$ cat src/rtl/muldiv_pkg.sv
// muldiv_pkg: shared constants for the iterative
// RV32M multiply/divide sequencer.
package muldiv_pkg;

  localparam logic [2:0] MD_MUL    = 3'b000;
  localparam logic [2:0] MD_MULH   = 3'b001;
  localparam logic [2:0] MD_MULHSU = 3'b010;
  localparam logic [2:0] MD_MULHU  = 3'b011;
  localparam logic [2:0] MD_DIV    = 3'b100;
  localparam logic [2:0] MD_DIVU   = 3'b101;
  localparam logic [2:0] MD_REM    = 3'b110;
  localparam logic [2:0] MD_REMU   = 3'b111;

  localparam logic [2:0] ALU_OP_ADDSUB = 3'b000;

  typedef enum logic [2:0] {
    S_IDLE   = 3'd0,
    S_PREP_A = 3'd1,
    S_PREP_B = 3'd2,
    S_ITER   = 3'd3,
    S_FIX    = 3'd4,
    S_DONE   = 3'd5
  } state_t;

  function automatic logic a_signed(
    input logic [2:0] f
  );
    return f inside {MD_MUL, MD_MULH,
                     MD_MULHSU, MD_DIV,
                     MD_REM};
  endfunction

  function automatic logic b_signed(
    input logic [2:0] f
  );
    return f inside {MD_MUL, MD_MULH,
                     MD_DIV, MD_REM};
  endfunction

endpackage

$ cat src/rtl/muldiv_step.sv
// muldiv_step: one shift-add / restoring-divide
// iteration built around the shared ALU result.
module muldiv_step (
  input  logic        is_div,
  input  logic [31:0] hi,
  input  logic [31:0] lo,
  input  logic        b31,
  input  logic [31:0] r,
  output logic [31:0] nhi,
  output logic [31:0] nlo
);

  logic carry;
  logic borrow;
  logic ge;

  // carry/borrow recovered from operand and sum MSBs
  always_comb begin
    carry  = (hi[31] & b31)
           | ((hi[31] | b31) & ~r[31]);
    borrow = (~hi[30] & b31)
           | ((~hi[30] | b31) & r[31]);
    ge     = hi[31] | ~borrow;
    if (is_div) begin
      nhi = ge ? r : {hi[30:0], lo[31]};
      nlo = {lo[30:0], ge};
    end else begin
      nhi = {carry, r[31:1]};
      nlo = {r[0], lo[31:1]};
    end
  end

endmodule

$ cat src/rtl/muldiv_seq.sv
// muldiv_seq: 36-cycle RV32M sequencer that borrows
// the execute-stage ALU adder while busy.
module muldiv_seq
  import muldiv_pkg::*;
#(
  parameter int WIDTH = 32
) (
  input  logic             clk,
  input  logic             rst,
  input  logic             start,
  input  logic             flush,
  input  logic [2:0]       funct3,
  input  logic [WIDTH-1:0] rs1,
  input  logic [WIDTH-1:0] rs2,
  output logic             busy,
  output logic             done,
  output logic [WIDTH-1:0] result,
  output logic [WIDTH-1:0] alu_a,
  output logic [WIDTH-1:0] alu_b,
  output logic [2:0]       alu_op,
  output logic             alu_control,
  input  logic [WIDTH-1:0] alu_result
);

  state_t state;
  state_t state_n;

  logic [2:0]       fn;
  logic [WIDTH-1:0] a_raw;
  logic [WIDTH-1:0] a_abs;
  logic [WIDTH-1:0] b_abs;
  logic [WIDTH-1:0] b_fix;
  logic [WIDTH-1:0] hi;
  logic [WIDTH-1:0] lo;
  logic [WIDTH-1:0] hi_n;
  logic [WIDTH-1:0] lo_n;
  logic [WIDTH-1:0] word;
  logic [WIDTH-1:0] fixed;
  logic [4:0]       cnt;
  logic             sa;
  logic             sb;
  logic             div0;
  logic             ovf;
  logic             neg;
  logic             is_div;
  logic             is_rem;
  logic             is_mulh;

  assign is_div  = fn[2];
  assign is_rem  = fn[2] & fn[1];
  assign is_mulh = ~fn[2] & (fn[1] | fn[0]);
  assign alu_op  = ALU_OP_ADDSUB;
  assign busy    = (state != S_IDLE);
  assign done    = (state == S_DONE);
  assign b_fix   = sb ? alu_result : b_abs;

  muldiv_step u_step (
    .is_div (is_div),
    .hi     (hi),
    .lo     (lo),
    .b31    (alu_b[31]),
    .r      (alu_result),
    .nhi    (hi_n),
    .nlo    (lo_n)
  );

  // state register
  always_ff @(posedge clk) begin
    if (rst) state <= S_IDLE;
    else     state <= state_n;
  end

  // next-state: fixed walk, flush aborts to IDLE
  always_comb begin
    state_n = state;
    unique case (state)
      S_IDLE:
        if (start && !flush) state_n = S_PREP_A;
      S_PREP_A: state_n = S_PREP_B;
      S_PREP_B: state_n = S_ITER;
      S_ITER:
        if (cnt == 5'd31) state_n = S_FIX;
      S_FIX:    state_n = S_DONE;
      S_DONE:   state_n = S_IDLE;
      default:  state_n = S_IDLE;
    endcase
    if (flush && state != S_IDLE) begin
      state_n = S_IDLE;
    end
  end

  // ALU operand/control drive per state
  always_comb begin
    alu_a       = '0;
    alu_b       = '0;
    alu_control = 1'b0;
    unique case (state)
      S_PREP_A: begin
        alu_b       = a_raw;
        alu_control = 1'b1;
      end
      S_PREP_B: begin
        alu_b       = b_abs;
        alu_control = 1'b1;
      end
      S_ITER: begin
        if (is_div) begin
          alu_a       = {hi[30:0], lo[31]};
          alu_b       = b_abs;
          alu_control = 1'b1;
        end else begin
          alu_a = hi;
          alu_b = lo[0] ? a_abs : '0;
        end
      end
      S_FIX: begin
        if (is_mulh) begin
          alu_a = ~hi;
          alu_b = {31'b0, lo == '0};
        end else begin
          alu_b       = word;
          alu_control = 1'b1;
        end
      end
      default: ;
    endcase
  end

  // final word selection, sign fix, special cases
  always_comb begin
    word = lo;
    if (is_rem || is_mulh) word = hi;
    neg   = is_rem ? sa : (sa ^ sb);
    fixed = neg ? alu_result : word;
    if (is_div && div0) begin
      fixed = is_rem ? a_raw : '1;
    end else if (ovf) begin
      fixed = is_rem ? '0 : 32'h8000_0000;
    end
  end

  // operand latch and iteration datapath
  always_ff @(posedge clk) begin
    if (rst) begin
      fn     <= '0;
      a_raw  <= '0;
      a_abs  <= '0;
      b_abs  <= '0;
      hi     <= '0;
      lo     <= '0;
      cnt    <= '0;
      sa     <= 1'b0;
      sb     <= 1'b0;
      div0   <= 1'b0;
      ovf    <= 1'b0;
      result <= '0;
    end else if (!flush) begin
      unique case (state)
        S_IDLE: begin
          if (start) begin
            fn    <= funct3;
            a_raw <= rs1;
            b_abs <= rs2;
            sa    <= a_signed(funct3) & rs1[31];
            sb    <= b_signed(funct3) & rs2[31];
            div0  <= (rs2 == '0);
            ovf   <= (funct3 == MD_DIV
                   || funct3 == MD_REM)
                   && rs1 == 32'h8000_0000
                   && rs2 == 32'hFFFF_FFFF;
          end
        end
        S_PREP_A: a_abs <= sa ? alu_result : a_raw;
        S_PREP_B: begin
          b_abs <= b_fix;
          hi    <= '0;
          lo    <= is_div ? a_abs : b_fix;
          cnt   <= '0;
        end
        S_ITER: begin
          hi  <= hi_n;
          lo  <= lo_n;
          cnt <= cnt + 5'd1;
        end
        S_FIX:   result <= fixed;
        default: ;
      endcase
    end
  end

endmodule

$ cat config.mk
export PLATFORM = asap7
export DESIGN_NAME = muldiv_seq
export DESIGN_NICKNAME = d
export VERILOG_FILES = /design/src/rtl/muldiv_pkg.sv /design/src/rtl/muldiv_step.sv /design/src/rtl/muldiv_seq.sv
export SDC_FILE = /design/constraint.sdc
export NUM_CORES = 1
export LEC_CHECK = 0
export BUFFER_PORTS_ARGS = -buffer_cell BUFx2_ASAP7_75t_R
export CAP_MARGIN = 20
export CORE_MARGIN = 2
export CORE_UTILIZATION = 55
export CORNER = BC
export DETAILED_ROUTE_END_ITERATION = 8
export PLACE_DENSITY_LB_ADDON = 0.15
export SLEW_MARGIN = 0
export SYNTH_ARGS = -nofsm -noshare
export SYNTH_HDL_FRONTEND = slang
export SYNTH_SLANG_ARGS = --single-unit
$ cat constraint.sdc
# times in ps, capacitances in fF
create_clock -name clk -period 270 [get_ports clk]
set_input_delay 40.5 -clock clk [delete_from_list [all_inputs] [get_ports clk]]
set_output_delay 40.5 -clock clk [all_outputs]
set_load 5 [all_outputs]
==> results.yml <==
run_status:
  outcome: "finished, violations left"
  violations: "negative setup slack"
global_routing:
  grtUsagem3: 0.287
  grt_overflow: 0
  grtUsagem4: 0.0530
  global_route.peak_usage_layer: "M2"
  track_usage: 0.144
  grt_pass1_wl_um: 10200
  grt_util_m2: 0.324
  grt_pass1_vias: 17200
  grt_start_max_net_pins: 66
pwr:
  power.total_mw: 3.08
  leakagePower_nw: 167
  vdd_drop_max_uv: 5270
  p_per_area_nw_per_um2: 12400
floorplan:
  num_rows: 72
  ios: 205
  core_area_um2: 381
  die-area_um2: 561
  die_y_um: 23.7
  die_w_um: 23.7
  initial_core_util: 0.560
route:
  drc_errors: 0
  drt_first_pass_iters: 4
  wl_m4_um: 1210
  avgViaCountPerCell: 9.15
  wl_m3_um: 3340
  wl_per_cell_um: 3.30
  vias: 19900
  drtIter0Drc: 578
  wl_m2_um: 2330
  postRouteAntennaNets: 0
  drt_wl_total_um: 7180
synth:
  synthCells: 1725
  synth_flop_cell: "DFFHQNx1"
  seq_area_frac_synth: 0.283
  synth_top_area_frac: 0.283
  synth_area_um2: 213
  synth-seq-cells: 207
  yosysTopAreaCell: "DFFHQNx1"
  yosysWarnings: 1
  ys_types: 36
  syn_avg_cell_area_um2: 0.124
  synth_area_leaders: "DFFHQNx1 28%, OA211x2 12%, NAND2x1 7.8%, AO21x1 7.4%, AOI211x1 7.2%"
  synth-async-reset-ratio: 0
clocking:
  insertion_delay_ps: 76
  clock_sinks: 207
  cts_tree: "done"
  htreeDepth: 1
  clk_pin_slew_worst_paths_ps: 12
  root_buffer: "BUFx4"
  cts_buffers: 26
  clock_path_buffers: 3
timing:
  max_slew_margin: 0.298
  final-setup-viol-count: 65
  hold_violations: 0
  finalWorstSetupSlack_ps: -37.7
  post-route-period-util: 1.14
  tightestPinTransition_ps: 225
  grt_setup_unrepaired: "true"
  period_needed_ps: 308
  clock_skew_ps: 6.72
  timing.setup.tns_ps: -2021
  hold_slack_ps: 4.46
  slew_violations: 0
  timing.fmax_ghz: 3.25
setup_path:
  start_kind: "flop"
  r2r_end: "hi[28]"
  r2r_start: "state[0]"
  path_class: "flop to primary output"
  cp_max_fo: 12
  crit_arrival_ps: 267
  ff2ff_setup_slack_ps: 3
  required_ps: 230
  cp-end-kind: "primary output"
  r2r_cells: 9
placement:
  port_buffers: 201
  dp_hpwl_um: 5000
  place_area_um2: 226
  gp_congestion: 0.623
run:
  drv_cap: 0
min_path:
  worstHoldEndpoint: "b_abs[22]"
  worstHoldPathCells: 4
  hold_class: "input port to flop"
  hp-start: "rs2[22]"
layout:
  design_area_um2: 248
  fin_util: 0.651
  area_growth_pct: 16.4
  antenna_cells: 0
  final_nets: 2117
  drive_gt1_frac: 0.443
-- flip-flops by register name (all words and copies together), names as in the netlist --
signal,count
lo,32
b_abs,32
cnt,5
result,32
sb,1
sa,1
a_abs,32
div0,1
fn,3
hi,32
ovf,1
a_raw,32
state,3
-- cell usage after synthesis (38+ instances only) --
library cell    n
AOI211x1       88
OA21x2         45
OR3x1          78
NAND2x1       190
OA211x2       221
INVx1         130
AND3x1         50
OAI21x1        63
AO21x1        180
BUFx2         179
DFFHQNx1      207
NOR2x1         38
-- metal layers --
layer | up-vias | part of all wire
M1 | 7033 | -
M2 | 10600 | 0.32
M3 | 1982 | 0.46
M4 | 245 | 0.17
M5 | 4 | 0.041
M6 | 4 | 0.00097
M7 | - | 0.00070
-- kinds of logic after synthesis --
family          share of synthesized area
buf+inv                            0.0971
other cells                      0.000205
compound gates                      0.433
flops                               0.283
simple gates                        0.187
-- cells in the final DEF (no fill, tap or decap), types with 33 or more instances in the layout --
master and n:
BUFx3 140, OA211x2 221, NOR2x1 37, AOI211x1 88
OR3x1 76, OA21x2 45, OAI21x1 63, AO221x1 33
NAND2x1 187, AND3x1 48, DFFHQNx1 203, BUFx2 284
INVx1 127, AO21x1 180
-- worst max-delay path: stages (launching register included) --
cell and delay [ps]:
DFFHQNx2 51, OR3x1 28, OR3x2 32, BUFx6f 18, OA222x2 25, OAI21x1 7, BUFx3 20
-- worst max-delay path by stage --
stage / cells after the start / endpoint / start / slack (ps)
final: 6 / alu_b[21] / state[0] / -38
after global routing: 6 / alu_b[20] / state[0] / -44
after CTS: 7 / alu_b[15] / state[2] / -38
after detailed placement: 7 / alu_b[0] / state[0] / 18
after global placement: 7 / alu_b[0] / state[0] / 21
after floorplan: 8 / alu_a[0] / state[0] / 30
-- area by class of cell --
| cell class | count | area (um^2) |
|---|---|---|
| timing repair inverter | 1 | 0.0583 |
| clock buffer | 45 | 6.04 |
| multi-input combinational | 1191 | 133 |
| sequential | 207 | 60.4 |
| inverter | 133 | 6.01 |
| fill | 2109 | 133 |
| tap | 144 | 4.20 |
| timing repair buffer | 451 | 38.3 |
| tie | 3 | 0.131 |
-- timing repair --
item / 4_1_cts / 5_1_grt
cloned: 5 / 3
setup buffers: 14 / 15
hold endpoints to repair: 98 / 17
endpoints found under the setup margin: 65 / 65
hold buffers: 118 / 17
pin swaps: 5 / 20
gates resized for setup: 115 / 27
-- through the flow --
stage,instances,setup slack [ps]
CTS,2142,-37.6
finish,2175,-37.7
global route,2175,-44.2
global placement,1960,21.1
floorplan,1727,30.2
detailed placement,1960,18.1
-- where the power goes --
part           total [mW]  internal, mW  switching [mW]  leakage, nW
clock               0.973         0.533           0.439         4.88
sequential           1.29          1.23          0.0622         34.1
combinational       0.819         0.404           0.415          128
(Power assumes the default switching activity.)
